--- src/rtl/bulls_cows_engine.sv ---
// Two-player Bulls & Cows game engine: secret entry, alternating guesses,
// equal-turns rule, round limit and saturating per-player win tally.
module bulls_cows_engine #(
    parameter int N_DIGITS   = 4,
    parameter int DIGIT_W    = 4,
    parameter int BASE       = 10,
    parameter int MAX_ROUNDS = 10,
    parameter int SCORE_W    = 4
) (
    input  logic                          clock,
    input  logic                          reset,
    input  logic [N_DIGITS*DIGIT_W-1:0]   guess,
    input  logic                          confirm,
    output logic [2:0]                    state,
    output logic [$clog2(N_DIGITS+1)-1:0] bulls,
    output logic [$clog2(N_DIGITS+1)-1:0] cows,
    output logic                          result_valid,
    output logic                          reject,
    output logic [7:0]                    round,
    output logic [1:0]                    winner,
    output logic [SCORE_W-1:0]            score_j1,
    output logic [SCORE_W-1:0]            score_j2
);

    localparam int CW = $clog2(N_DIGITS + 1);
    localparam int GW = N_DIGITS * DIGIT_W;
    localparam logic [DIGIT_W:0] BASE_L = (DIGIT_W + 1)'(BASE);
    localparam logic [7:0] MAX_R = 8'(MAX_ROUNDS);

    typedef enum logic [2:0] {
        SECRET_J1 = 3'd0,
        SECRET_J2 = 3'd1,
        GUESS_J1  = 3'd2,
        GUESS_J2  = 3'd3,
        GAME_OVER = 3'd4
    } state_t;

    state_t state_q, state_d;
    logic   conf_q1, conf_q2;
    logic [GW-1:0] guess_q;
    logic [GW-1:0] secret_j1_q, secret_j1_d, secret_j2_q, secret_j2_d;
    logic [7:0]    round_q, round_d;
    logic [1:0]    winner_q, winner_d;
    logic          j1_hit_q, j1_hit_d;
    logic [CW-1:0] bulls_q, bulls_d, cows_q, cows_d;
    logic          result_valid_q, result_valid_d;
    logic          reject_q, reject_d;
    logic [SCORE_W-1:0] score_j1_q, score_j1_d, score_j2_q, score_j2_d;

    logic          tick;
    logic          legal_c;
    logic [GW-1:0] opp_secret;
    logic [CW-1:0] bulls_c, cows_c;
    logic          hit_c;

    assign tick = conf_q1 & ~conf_q2;

    always_comb begin
        legal_c = 1'b1;
        for (int unsigned i = 0; i < N_DIGITS; i++) begin
            if ({1'b0, guess_q[i*DIGIT_W +: DIGIT_W]} >= BASE_L)
                legal_c = 1'b0;
            for (int unsigned j = i + 1; j < N_DIGITS; j++) begin
                if (guess_q[i*DIGIT_W +: DIGIT_W] == guess_q[j*DIGIT_W +: DIGIT_W])
                    legal_c = 1'b0;
            end
        end
    end

    // J1 guesses against J2's secret and vice versa.
    always_comb begin
        opp_secret = (state_q == GUESS_J1) ? secret_j2_q : secret_j1_q;
        bulls_c = '0;
        cows_c  = '0;
        for (int unsigned i = 0; i < N_DIGITS; i++) begin
            for (int unsigned j = 0; j < N_DIGITS; j++) begin
                if (guess_q[i*DIGIT_W +: DIGIT_W] == opp_secret[j*DIGIT_W +: DIGIT_W]) begin
                    if (i == j) bulls_c = bulls_c + CW'(1);
                    else        cows_c  = cows_c + CW'(1);
                end
            end
        end
        hit_c = (bulls_c == CW'(N_DIGITS));
    end

    always_comb begin
        state_d        = state_q;
        secret_j1_d    = secret_j1_q;
        secret_j2_d    = secret_j2_q;
        round_d        = round_q;
        winner_d       = winner_q;
        j1_hit_d       = j1_hit_q;
        bulls_d        = bulls_q;
        cows_d         = cows_q;
        result_valid_d = 1'b0;
        reject_d       = 1'b0;
        score_j1_d     = score_j1_q;
        score_j2_d     = score_j2_q;

        if (tick) begin
            unique case (state_q)
                SECRET_J1: begin
                    if (legal_c) begin
                        secret_j1_d = guess_q;
                        state_d     = SECRET_J2;
                    end else begin
                        reject_d = 1'b1;
                    end
                end
                SECRET_J2: begin
                    if (legal_c) begin
                        secret_j2_d = guess_q;
                        round_d     = 8'd1;
                        j1_hit_d    = 1'b0;
                        state_d     = GUESS_J1;
                    end else begin
                        reject_d = 1'b1;
                    end
                end
                // j1_hit doubles as the final-turn flag: J2 always gets a reply.
                GUESS_J1: begin
                    if (legal_c) begin
                        bulls_d        = bulls_c;
                        cows_d         = cows_c;
                        result_valid_d = 1'b1;
                        if (hit_c) j1_hit_d = 1'b1;
                        state_d = GUESS_J2;
                    end else begin
                        reject_d = 1'b1;
                    end
                end
                GUESS_J2: begin
                    if (legal_c) begin
                        bulls_d        = bulls_c;
                        cows_d         = cows_c;
                        result_valid_d = 1'b1;
                        if (hit_c || j1_hit_q) begin
                            state_d = GAME_OVER;
                            if (hit_c && j1_hit_q) begin
                                winner_d = 2'd3;
                            end else if (hit_c) begin
                                winner_d = 2'd2;
                                if (score_j2_q != '1) score_j2_d = score_j2_q + SCORE_W'(1);
                            end else begin
                                winner_d = 2'd1;
                                if (score_j1_q != '1) score_j1_d = score_j1_q + SCORE_W'(1);
                            end
                        end else if (round_q == MAX_R) begin
                            winner_d = 2'd3;
                            state_d  = GAME_OVER;
                        end else begin
                            round_d = round_q + 8'd1;
                            state_d = GUESS_J1;
                        end
                    end else begin
                        reject_d = 1'b1;
                    end
                end
                GAME_OVER: begin
                    round_d  = '0;
                    winner_d = '0;
                    j1_hit_d = 1'b0;
                    bulls_d  = '0;
                    cows_d   = '0;
                    state_d  = SECRET_J1;
                end
                default: state_d = SECRET_J1;
            endcase
        end
    end

    always_ff @(posedge clock or posedge reset) begin
        if (reset) begin
            conf_q1        <= 1'b0;
            conf_q2        <= 1'b0;
            guess_q        <= '0;
            state_q        <= SECRET_J1;
            secret_j1_q    <= '0;
            secret_j2_q    <= '0;
            round_q        <= '0;
            winner_q       <= '0;
            j1_hit_q       <= 1'b0;
            bulls_q        <= '0;
            cows_q         <= '0;
            result_valid_q <= 1'b0;
            reject_q       <= 1'b0;
            score_j1_q     <= '0;
            score_j2_q     <= '0;
        end else begin
            conf_q1        <= confirm;
            conf_q2        <= conf_q1;
            guess_q        <= guess;
            state_q        <= state_d;
            secret_j1_q    <= secret_j1_d;
            secret_j2_q    <= secret_j2_d;
            round_q        <= round_d;
            winner_q       <= winner_d;
            j1_hit_q       <= j1_hit_d;
            bulls_q        <= bulls_d;
            cows_q         <= cows_d;
            result_valid_q <= result_valid_d;
            reject_q       <= reject_d;
            score_j1_q     <= score_j1_d;
            score_j2_q     <= score_j2_d;
        end
    end

    assign state        = state_q;
    assign bulls        = bulls_q;
    assign cows         = cows_q;
    assign result_valid = result_valid_q;
    assign reject       = reject_q;
    assign round        = round_q;
    assign winner       = winner_q;
    assign score_j1     = score_j1_q;
    assign score_j2     = score_j2_q;

endmodule
--- config.mk ---
export PLATFORM = asap7
export DESIGN_NAME = bulls_cows_engine
export DESIGN_NICKNAME = d
export VERILOG_FILES = /design/src/rtl/bulls_cows_engine.sv
export SDC_FILE = /design/constraint.sdc
export NUM_CORES = 1
export LEC_CHECK = 0
export BUFFER_PORTS_ARGS = -buffer_cell BUFx2_ASAP7_75t_R
export CORE_UTILIZATION = 35
export CORNER = WC
export CTS_CLUSTER_SIZE = 14
export DETAILED_ROUTE_END_ITERATION = 12
export PLACE_DENSITY_LB_ADDON = 0.15
export SETUP_SLACK_MARGIN = 15.0
export SYNTH_ARGS = -nofsm -noshare
export SYNTH_HDL_FRONTEND = slang
export SYNTH_SLANG_ARGS = --single-unit
--- constraint.sdc ---
# times in ps, capacitances in fF
create_clock -name clock -period 2360 [get_ports clock]
set_input_delay 236 -clock clock [delete_from_list [all_inputs] [get_ports clock]]
set_output_delay 236 -clock clock [all_outputs]
set_load 1 [all_outputs]
### Word-level counts from Yosys, hierarchy flattened

Index checks and enable logic that the tools add are counted.

| word-level totals | value |
|---|---|
| flip-flop bits (word level) | 80 |
| input bits | 19 |
| output and inout port bits | 29 |
| logic and storage cells | 156 |

| operators by class | value |
|---|---|
| $add $sub $neg | 17 |
| $lt $le $gt $ge | 4 |
| equal/unequal tests | 39 |
| multiplexer cells | 59 |
| bitwise operators | 4 |
| reductions and logical operators | 18 |

Operator list:

| cell | count |
|---|---|
| $eq A4 B4 Y1 | 22 |
| $mux W3 | 22 |
| $add A3 B1 Y3 const B | 14 |
| $mux W8 | 4 |
| $pmux W8 S3 | 1 |
| $mux W1 | 21 |
| $ge A4 B4 Y1 const B | 4 |
| $mux W16 | 1 |
| $ne A2 B2 Y1 const B | 7 |
| $reduce_and A7 Y1 | 2 |
| $pmux W3 S2 | 2 |
| $pmux W3 S4 | 1 |
| $mux W2 | 5 |
| $reduce_and A5 Y1 | 2 |
| $reduce_and A3 Y1 | 3 |
| $add A4 B1 Y4 const B | 2 |
| $add A8 B1 Y8 const B | 1 |
| $eq A8 B4 Y1 const B | 1 |
| $ne A4 B4 Y1 const B | 2 |
| $eq A3 B2 Y1 const B | 2 |
| $eq A3 B3 Y1 const B | 2 |
| $reduce_and A6 Y1 | 1 |
| $reduce_bool A3 Y1 | 2 |
| $pmux W2 S2 | 1 |
| 13 further kinds | 16 |

### Longest topological paths before layout

Gate-level depths: netlist (run 1).

| depth | value |
|---|---|
| word-level depth | 28 |
| gate-level depth with buffers | 21 |
| gate-level depth less buffers | 18 |

### Worst setup path before layout (run 1)

OpenSTA, ideal clock, no wires.

| path | value |
|---|---|
| path kind | reg2reg |
| from | reg state_q[1] (netlist: state[1]) |
| to | reg cows_q[2] (netlist: cows[2]) |
| library setup time | 37.4 ps |
| arrival time | 1147.9 ps |
| required time | 2322.6 ps |
| slack | 1174.7 ps |
| stages on the path, launching flop included | 21 |
| buffers on the path | 3 |
| clock period less this slack | 1185.3 ps |
| cells stage by stage | DFFASRHQNx1 -> BUFx3 -> INVx3 -> BUFx3 -> BUFx2 -> AND3x1 -> AO21x1 -> XNOR2x2 -> OR4x1 -> XOR2x2 -> XOR2x2 -> FAx1 -> INVx1 -> FAx1 -> FAx1 -> FAx1 -> XNOR2x2 -> OR3x1 -> XOR2x2 -> XNOR2x2 -> OAI21x1 |

| on the way | value |
|---|---|
| word-level cells in the longest chain between the ends | 28 |
| elaborated cells on any way between the ends | 45 |
| those cells by class | add/sub (11); eq/ne (16); mux (15); reduce/logical (3) |

RTL lines:

| element | RTL line | text |
|---|---|---|
| start: declaration | 38 | `state_t state_q, state_d;` |
| start signal: assignment | 193 | `state_q <= state_d;` |
| $eq A3 B2 Y1 | 72, 101 |  |
| $mux W16 | 72 | `opp_secret = (state_q == GUESS_J1) ? secret_j2_q : secret_j1_q;` |
| $eq A4 B4 Y1 | 77 | `if (guess_q[i*DIGIT_W +: DIGIT_W] == opp_secret[j*DIGIT_W +: DIGIT_W]) begin` |
| $mux W1 | 77 |  |
| $add A3 B1 Y3 | 79 | `else cows_c = cows_c + CW'(1);` |
| $mux W3 | 77 |  |
| $add A3 B1 Y3 | 79 |  |
| $mux W3 | 77 |  |
| [12 not listed] | -- |  |
| $add A3 B1 Y3 | 79 |  |
| $mux W3 | 77 |  |
| $add A3 B1 Y3 | 79 |  |
| $mux W3 | 77 |  |
| $add A3 B1 Y3 | 79 |  |
| $mux W3 | 77 |  |
| $mux W3 | 122, 133 |  |
| $pmux W3 S2 | 101 | `unique case (state_q)` |
| end signal: assignment | 200 | `cows_q <= cows_d;` |
| end: declaration | 45 | `logic [CW-1:0] bulls_q, bulls_d, cows_q, cows_d;` |

Several ways; a longest one is shown, not always the timed one. The select of a mux whose other input is x is not followed.
A chain may end at the register's enable or synchronous reset.

### Worst setup path in the final report (run 1)

Same ends and word-level chain as after synthesis.

==> flow_summary.yaml, run 1 <==
clock_tree:
  cts.clk_slew.worst_paths_ps: 39
  cts.repair.resized: 0
  cts_root_buf: "BUFx4"
  postCtsHoldBufs: 0
  cts_tree: "built"
  cts_buffer_depth: 2
  clk_latency_ps: 97
  cts_setup_buffers: 0
  cts.sinks: 80
  htreeDepth: 3
  cts_buffers: 9
timing:
  tns_ps: 0
  tightestPinTransition_ps: 246
  maxSlewViolCount: 0
  grt_setup_unrepaired: "no"
  period_needed_ps: 1363
  finalCritPeriodShare: 0.578
  hold_viol: 0
  skew_ps: 7.81
  slew_headroom: 0.230
  fmax_ghz: 0.734
  setup_viol: 0
layout:
  syn2layout_area_growth_pct: 10.9
  fillCellCount: 1133
  drive_gt1_frac: 0.369
  multi_input_area_um2: 46.5
  fin_area_um2: 92.0
  n_antenna_cell: 0
  final_nets: 713
  seq_area_um2: 30.3
yosys:
  syn_area_per_cell_um2: 0.141
  ys_seq_elements: 80
  syn_inst: 587
  async_flop_share: 1.00
  synthFlopType: "DFFASRHQNx1"
  syn_area_um2: 83.0
  seq_area_frac_synth: 0.366
  yosys_warnings: 1
  synth.distinct_cells: 42
detailed_routing:
  post-route-drc-count: 0
  finalWirelength_um: 1910
  ant_nets: 0
  m4_length_um: 117
  firstDrtPassIters: 4
  avgViaCountPerCell: 7.17
  drt_iter0_drc: 136
  vias: 5779
  wl_m2_um: 791
  wl_m3_um: 967
  wl_per_cell_um: 2.37
power_and_ir_drop:
  vdd_ir_drop_max_mv: 0.530
  powerDensity_nw_per_um2: 1840
  p_leak_nw: 894
floorplanning:
  core_area_um2: 232
  dieArea_um2: 303
  die_w_um: 17.4
  floorplan.rows: 56
  die_y_um: 17.4
  pin_count: 48
  start_util: 0.358
global_route:
  grt_util_m3: 0.158
  busiest_layer: "M2"
  overflow: 0
  grt_pass1_wl_um: 2950
  grtUsagem2: 0.185
  use_m4: 0.0173
  grt_pass1_vias: 5231
  grt.total_usage: 0.0778
  grt_max_degree: 48
placed_design:
  finalWeightedCongestion: 0.575
  dp_hpwl_um: 1420
  port_buffers: 47
  dpl-instance-area_um2: 90.3
worst_setup_path:
  path_class: "flop to flop"
  r2r_cells: 19
  cp_data_required_time_ps: 2422
  cp-start-kind: "flop"
  crit_path_end_kind: "flop"
  arrival_ps: 1425
  cp_max_fo: 28
hold_path:
  hold_class: "flop to flop"
  worstHoldPathCells: 1
run_status:
  status: "complete, no violations"
job:
  max_cap_violations: 0
[metal layers]
metal  part of all wire  up-vias
M1                    -     2106
M7                    0        -
M5                0.019        0
M3                 0.51      266
M6                    0        0
M2                 0.41     3370
M4                0.061       37
[through the flow]
stage	hold slack [ps]	instances	util	setup slack [ps]	power [mW]
3_3_place_gp	81.1	790	0.390	1022	0.149
2_1_floorplan	73.7	666	-	1175	0.139
3_5_place_dp	81.2	790	0.390	1000	0.150
5_1_grt	85.2	806	0.397	938	0.176
4_1_cts	81.4	806	0.397	994	0.170
6_report	81.3	806	0.397	997	0.170
[layout make-up]
cell class / count / area share
clock buffers: 12 / 0.0152
clock inverters: 4 / 0.00333
inverters: 69 / 0.0334
multi-input cells: 399 / 0.505
flip-flops and latches: 80 / 0.330
well taps: 112 / 0.0355
tie cells: 80 / 0.0380
repair buffers: 50 / 0.0398
[kinds of logic after synthesis]
group	Yosys count	share of synthesized area
flops	80	0.366
xor+xnor	79	0.153
other cells	1	0.000527
compound gates	148	0.206
buf+inv	107	0.0735
fa+ha+maj	9	0.0186
simple gates	163	0.183
[cells in the final DEF, fill, tap and decap left out, types with 6 or more instances in the layout]
cell type	count
DFFASRHQNx1	80
TIEHIx1	80
INVx1	67
OA21x2	52
BUFx2	50
XNOR2x2	42
XOR2x2	36
OR3x1	29
NAND2x1	28
AO21x1	25
OR4x1	21
AND3x1	21
AND2x2	19
OAI21x1	15
OR2x2	14
NOR2x1	14
AOI21x1	13
BUFx4	9
AND4x1	8
OA211x2	8
AO22x1	7
AO222x2	6
[state kept, by name, indices dropped and copies added (netlist names)]
name,count
bulls,3
conf_q1,1
conf_q2,1
cows,3
guess_q,16
j1_hit_q,1
reject,1
result_valid,1
round,8
score_j1,4
score_j2,4
secret_j1_q,16
secret_j2_q,16
state,3
winner,2
[cells in the mapped netlist (all sizes together) (5+ instances only)]
library cell,count,area [um2]
DFFASRHQN,80,30.3
INV,69,3.05
OA21,52,5.31
XNOR2,43,6.91
BUF,38,3.05
XOR2,36,5.77
NAND2,29,2.60
OR3,29,2.54
AO21,25,2.19
AND3,21,1.84
OR4,21,2.14
AND2,20,1.81
OAI21,15,1.75
NOR2,14,1.22
OR2,14,1.22
AOI21,13,1.52
AND4,8,0.816
OA211,8,0.933
AO22,7,0.919
AO222,6,1.05
AO32,5,0.583
FA,5,1.02
[where the power goes]
group / total, mW / leakage [nW] / switching (mW) / internal [mW]
Combinational: 0.105 / 690 / 0.0486 / 0.0556
Sequential: 0.0446 / 175 / 0.00884 / 0.0356
Clock: 0.0202 / 28.9 / 0.0111 / 0.00904
Total: 0.170 / 894 / 0.0685 / 0.100
[worst paths after layout]
| kind | from | endpoint | slack (ps) |
|---|---|---|---|
| worst min register to register | conf_q1$_DFF_PP0_ | conf_q2$_DFF_PP0_ | 81 |
| worst min-delay path | conf_q1$_DFF_PP0_ | conf_q2$_DFF_PP0_ | 81 |
| worst max register to register | state[1]$_DFFE_PP0P_ | cows[2]$_DFFE_PP0P_ | 997 |
| worst max-delay path | state[1]$_DFFE_PP0P_ | cows[2]$_DFFE_PP0P_ | 997 |
| min in group asynchronous | reset | guess_q[4]$_DFF_PP0_ | 165 |
| max in group asynchronous | reset | secret_j2_q[0]$_DFFE_PP0P_ | 2002 |
[critical path, cell delays in order (launching register included)]
cell	delay [ps]
DFFASRHQNx1	85
BUFx2	77
INVx3	74
NAND2x1	37
BUFx2	92
AO21x1	74
XNOR2x2	64
OR4x1	68
XOR2x2	58
XOR2x2	44
FAx1	60
INVx1	29
FAx1	101
FAx1	139
FAx1	65
XNOR2x2	73
OR3x1	52
XOR2x2	54
XNOR2x2	53
OAI21x1	17
Power figures use the tool's default switching activity.
==> run 2: changes to the inputs <==
==> constraint.sdc (replaced) <==
# times in ps, capacitances in fF
create_clock -name clock -period 1110 [get_ports clock]
set_input_delay 111 -clock clock [delete_from_list [all_inputs] [get_ports clock]]
set_output_delay 111 -clock clock [all_outputs]
set_load 1 [all_outputs]
==> run 2 against run 1 <==
Clock skew shrank 0.56 ps. Core utilization rose by 1.8 points. Critical endpoint unchanged. Cell count increased by 6.6%. Power rose by 130%. Worst setup slack got worse by 990 ps. Worst hold slack lost 73 ps.
==> flow_summary.yaml, run 2 (synthesis gave the netlist of run 1 again) <==
run_status:
  status: "complete, no violations"
layout:
  syn2layout_area_growth_pct: 16.0
  final_core_util: 0.415
  layout_common_cells: "94 x BUFx2, 80 x DFFASRHQNx1, 80 x TIEHIx1, 67 x INVx1, 52 x OA21x2"
  stdcell_count: 859
  fin_area_um2: 96.2
  top_regs: "guess_q (16), secret_j1_q (16), secret_j2_q (16)"
  n_antenna_cell: 0
  final_nets: 766
  drive_gt1_frac: 0.418
  layout_commonest_cell: "BUFx2"
power_and_ir_drop:
  power.switching_mw: 0.156
  vdd_ir_drop_max_mv: 1.40
  power_mw: 0.391
  clkPwrFrac: 0.101
  pwr-share-comb: 0.660
  p_leak_nw: 963
  powerDensity_nw_per_um2: 4070
  power.internal_mw: 0.234
  pwr-share-seq: 0.238
  swShare: 0.399
detailed_routing:
  ant_nets: 0
  vias: 6036
  wl_per_cell_um: 2.35
  firstDrtPassIters: 4
  finalWirelength_um: 2020
  avgViaCountPerCell: 7.03
  post-route-drc-count: 0
  drt_iter0_drc: 153
clock_tree:
  cts_tree: "built"
  cts_buffer_depth: 2
  htreeDepth: 3
  clk_latency_ps: 97
  cts.clk_slew.worst_paths_ps: 41
  cts.sinks: 80
  cts_buffers: 9
  cts_root_buf: "BUFx4"
worst_setup_path:
  arrival_ps: 1165
  crit_path_end_kind: "flop"
  path_class: "flop to flop"
  cp-start-kind: "flop"
  cp_data_required_time_ps: 1173
  cp_max_fo: 6
global_route:
  grt_pass1_vias: 5604
  overflow: 0
  grt_max_degree: 52
  grt_pass1_wl_um: 3100
  grt.total_usage: 0.0824
timing:
  tightestPinTransition_ps: 262
  tns_ps: 0
  hold_viol: 0
  worst_hold_slack_ps: 8.05
  grt_setup_unrepaired: "yes"
  setup_ws_ps: 7.95
  finalCritPeriodShare: 0.993
  fmax_ghz: 0.907
  setup_viol: 0
  skew_ps: 7.25
  slew_headroom: 0.180
  maxSlewViolCount: 0
  period_needed_ps: 1102
placed_design:
  placed_cells: 820
  port_buffers: 47
  dp_hpwl_um: 1520
  finalWeightedCongestion: 0.579
  place_ws_ps: -30.5
  dpl-instance-area_um2: 92.8
floorplanning:
  die_y_um: 17.4
  pin_count: 48
  start_util: 0.358
  dieArea_um2: 303
  die_w_um: 17.4
  floorplan.rows: 56
  core_area_um2: 232
job:
  max_cap_violations: 0
hold_path:
  hold_class: "primary input to flop"
[run 2: cell count changes in the layout (fill, tap and decap cells not counted), sizes merged]
cell,change
BUF,+51
INV,+2
[run 2: area by class of cell]
| cell class | instances | area, um2 |
|---|---|---|
| Sequential cell | 80 | 30.3 |
| Tie cell | 80 | 3.50 |
| Inverter | 69 | 3.12 |
| Multi-Input combinational cell | 399 | 46.6 |
| Tap cell | 112 | 3.27 |
| Fill cell | 1206 | 136 |
| Timing Repair Buffer | 103 | 7.86 |
| Clock inverter | 6 | 0.539 |
| Clock buffer | 10 | 0.991 |
[run 2: worst max-delay path: stages (launching register included)]
cell and delay, ps:
DFFASRHQNx1 114, AND2x4 51, BUFx3 32, AO21x1 33, AND2x2 36, XNOR2x2 53, OR4x1 68, XOR2x2 56
XOR2x2 43, FAx1 61, INVx1 27, FAx1 87, FAx1 91, BUFx3 41, FAx1 34, XNOR2x2 67
OR3x1 48, XOR2x2 52, XNOR2x2 53, OAI21x1 18
[run 2: worst paths after layout]
| path | start | cells after the start | slack, ps | end |
|---|---|---|---|---|
| max in group asynchronous | reset | 3 | 839 | secret_j2_q[0]$_DFFE_PP0P_ |
| worst min-delay path | guess[5] | 1 | 8 | guess_q[5]$_DFF_PP0_ |
| min in group asynchronous | reset | 2 | 58 | result_valid$_DFF_PP0_ |
| worst max-delay path | state[0]$_DFFE_PP0P_ | 19 | 8 | cows[2]$_DFFE_PP0P_ |
| worst max register to register | state[0]$_DFFE_PP0P_ | 19 | 8 | cows[2]$_DFFE_PP0P_ |
| worst min register to register | conf_q1$_DFF_PP0_ | 1 | 84 | conf_q2$_DFF_PP0_ |
[run 2: per-layer routing]
metal  wire length [um]  track usage  up-vias
M7                    0            0        -
M6                    0            0        0
M5                   36       0.0144        0
M4                  138       0.0227       37
M3                 1060        0.179      277
M2                  785        0.183     3509
M1                    -            -     2213
[run 2: timing repair]
item                                    in CTS  in global routing
hold endpoints to repair                     0                  9
setup buffers                               14                  0
hold buffers                                 0                  9
endpoints found under the setup margin       1                  1
pin swaps                                   11                  0
resized for setup                            4                  0
[run 2: power by group through the flow]
stage / logic [mW] / registers (mW) / clock network (mW)
after detailed placement: 0.240 / 0.0952 / 0
after floorplan: 0.211 / 0.0890 / 0
after global routing: 0.269 / 0.0944 / 0.0430
after global placement: 0.238 / 0.0952 / 0
after CTS: 0.256 / 0.0932 / 0.0410
final: 0.258 / 0.0931 / 0.0397
==> run 3: changes to the inputs <==
==> constraint.sdc (replaced) <==
# times in ps, capacitances in fF
create_clock -name clock -period 1110 [get_ports clock]
set_input_delay 111 -clock clock [delete_from_list [all_inputs] [get_ports clock]]
set_output_delay 111 -clock clock [all_outputs]
set_load 0.5 [all_outputs]
==> run 3 against run 2 <==
The run now ends with negative setup slack unresolved. Clock-buffer cell count increased by 1. Sequential share of layout area decreased by 0.090 points. Largest power group unchanged. Final area increased by 0.29%. Register-to-register slack got worse by 17 ps. Via count decreased by 0.27%.
==> flow_summary.yaml, run 3 (synthesis gave the netlist of run 1 again) <==
detailed_routing:
  drt_iter0_drc: 98
  ant_nets: 0
  finalWirelength_um: 1970
  m4_length_um: 144
  wl_m3_um: 997
  wl_m2_um: 797
  post-route-drc-count: 0
  avgViaCountPerCell: 7.01
  vias: 6020
  wl_per_cell_um: 2.30
  firstDrtPassIters: 4
floorplanning:
  floorplan.rows: 56
  core_area_um2: 232
  die_y_um: 17.4
  die_w_um: 17.4
  dieArea_um2: 303
  start_util: 0.358
  pin_count: 48
run_status:
  status: "finished, violations left"
  violations: "negative setup slack"
timing:
  tightestPinTransition_ps: 249
  setup_viol: 1
  slew_headroom: 0.221
  tns_ps: -8.84
  fmax_ghz: 0.894
  hold_viol: 0
  maxSlewViolCount: 0
  worst_hold_slack_ps: 7.81
  period_needed_ps: 1119
  setup_ws_ps: -8.84
  skew_ps: 7.32
  finalCritPeriodShare: 1.01
  grt_setup_unrepaired: "yes"
worst_setup_path:
  crit_path_top_delay_cell: "DFFASRHQNx1"
  worst-path-buf-inv: 3
  critPathMaxStageDelay_ps: 126
  arrival_ps: 1183
  cp_data_required_time_ps: 1174
  critPathMostFrequentCell: "FAx1"
  cp-start-kind: "flop"
  crit_path_end_kind: "flop"
  path_class: "flop to flop"
  critPathTopFamily: "XOR/XNOR gates"
  cp_max_fo: 6
  crit_path_cell_trace: "BUFx3, AND2x4, AND3x4, AOI21x1, XNOR2x2, OR4x1, XOR2x2, XOR2x2, FAx1, INVx1, FAx1, FAx1, BUFx3, FAx1, XNOR2x2, OR3x1, XOR2x2, XNOR2x2, OAI21x1"
layout:
  top_regs: "guess_q (16), secret_j1_q (16), secret_j2_q (16)"
  final_nets: 766
  layout_common_cells: "92 x BUFx2, 80 x DFFASRHQNx1, 80 x TIEHIx1, 67 x INVx1, 52 x OA21x2"
  drive_gt1_frac: 0.419
  seq_area_um2: 30.3
  multi_input_area_um2: 46.9
  n_antenna_cell: 0
  layout_commonest_cell: "BUFx2"
  fillCellCount: 1206
  syn2layout_area_growth_pct: 16.3
  fin_area_um2: 96.5
clock_tree:
  htreeDepth: 3
  cts_buffer_depth: 2
  cts.clk_slew.worst_paths_ps: 41
  cts_buffers: 9
  clk_latency_ps: 97
  cts_root_buf: "BUFx4"
  cts_tree: "built"
  cts.sinks: 80
global_route:
  overflow: 0
  grt_max_degree: 51
  grt_pass1_vias: 5510
  grt.total_usage: 0.0800
  grt_pass1_wl_um: 3040
power_and_ir_drop:
  power_mw: 0.388
  vdd_ir_drop_max_mv: 1.43
  powerDensity_nw_per_um2: 4030
  p_leak_nw: 968
hold_path:
  hold_class: "primary input to flop"
placed_design:
  finalWeightedCongestion: 0.602
  dpl-instance-area_um2: 91.9
  dp_hpwl_um: 1460
  port_buffers: 47
job:
  max_cap_violations: 0
-- run 3: per-stage QoR --
step                      setup WS, ps  utilization  std cells
after floorplan                  -5.83            -        666
after global placement           -23.4        0.396        810
after detailed placement         -38.4        0.396        810
after CTS                        -19.0        0.413        849
after global routing             -34.9        0.416        859
final                            -8.84        0.416        859
-- run 3: cell type report --
cell class                 instances  share of cell area
multi-input combinational        400               0.486
tap                              112              0.0338
timing repair inverter             1            0.000906
sequential                        80               0.314
tie                               80              0.0363
clock inverter                     5             0.00483
inverter                          69              0.0323
clock buffer                      11              0.0134
timing repair buffer             101              0.0780
-- run 3: final timing paths --
check | from | endpoint | slack (ps) | cells after the start
worst max-delay path | state[2]$_DFFE_PP0P_ | cows[2]$_DFFE_PP0P_ | -9 | 19
worst min-delay path | guess[8] | guess_q[8]$_DFF_PP0_ | 8 | 1
worst max register to register | state[2]$_DFFE_PP0P_ | cows[2]$_DFFE_PP0P_ | -9 | 19
worst min register to register | conf_q1$_DFF_PP0_ | conf_q2$_DFF_PP0_ | 75 | 1
max in group asynchronous | reset | secret_j2_q[0]$_DFFE_PP0P_ | 840 | 3
min in group asynchronous | reset | cows[2]$_DFFE_PP0P_ | 58 | 2
-- run 3: layer usage --
layer | track usage | part of all wire | up-vias
M7 | 0 | 0 | -
M6 | 0 | 0 | 0
M5 | 0.0166 | 0.018 | 0
M4 | 0.0198 | 0.073 | 32
M3 | 0.164 | 0.51 | 314
M2 | 0.189 | 0.40 | 3460
M1 | - | - | 2214
-- run 3: what timing repair did --
item,4_1_cts,5_1_grt
endpoints found under the hold margin,0,9
pin swaps,16,3
hold buffers,0,9
cloned,2,0
setup endpoints to repair,1,2
setup buffers,21,1
gates resized for setup,8,0
-- run 3: where the power goes --
group          switching, mW  leakage [nW]  internal (mW)
Combinational          0.111           763          0.139
Clock                 0.0254          30.2         0.0188
Sequential            0.0176           175         0.0757
Total                  0.154           968          0.233
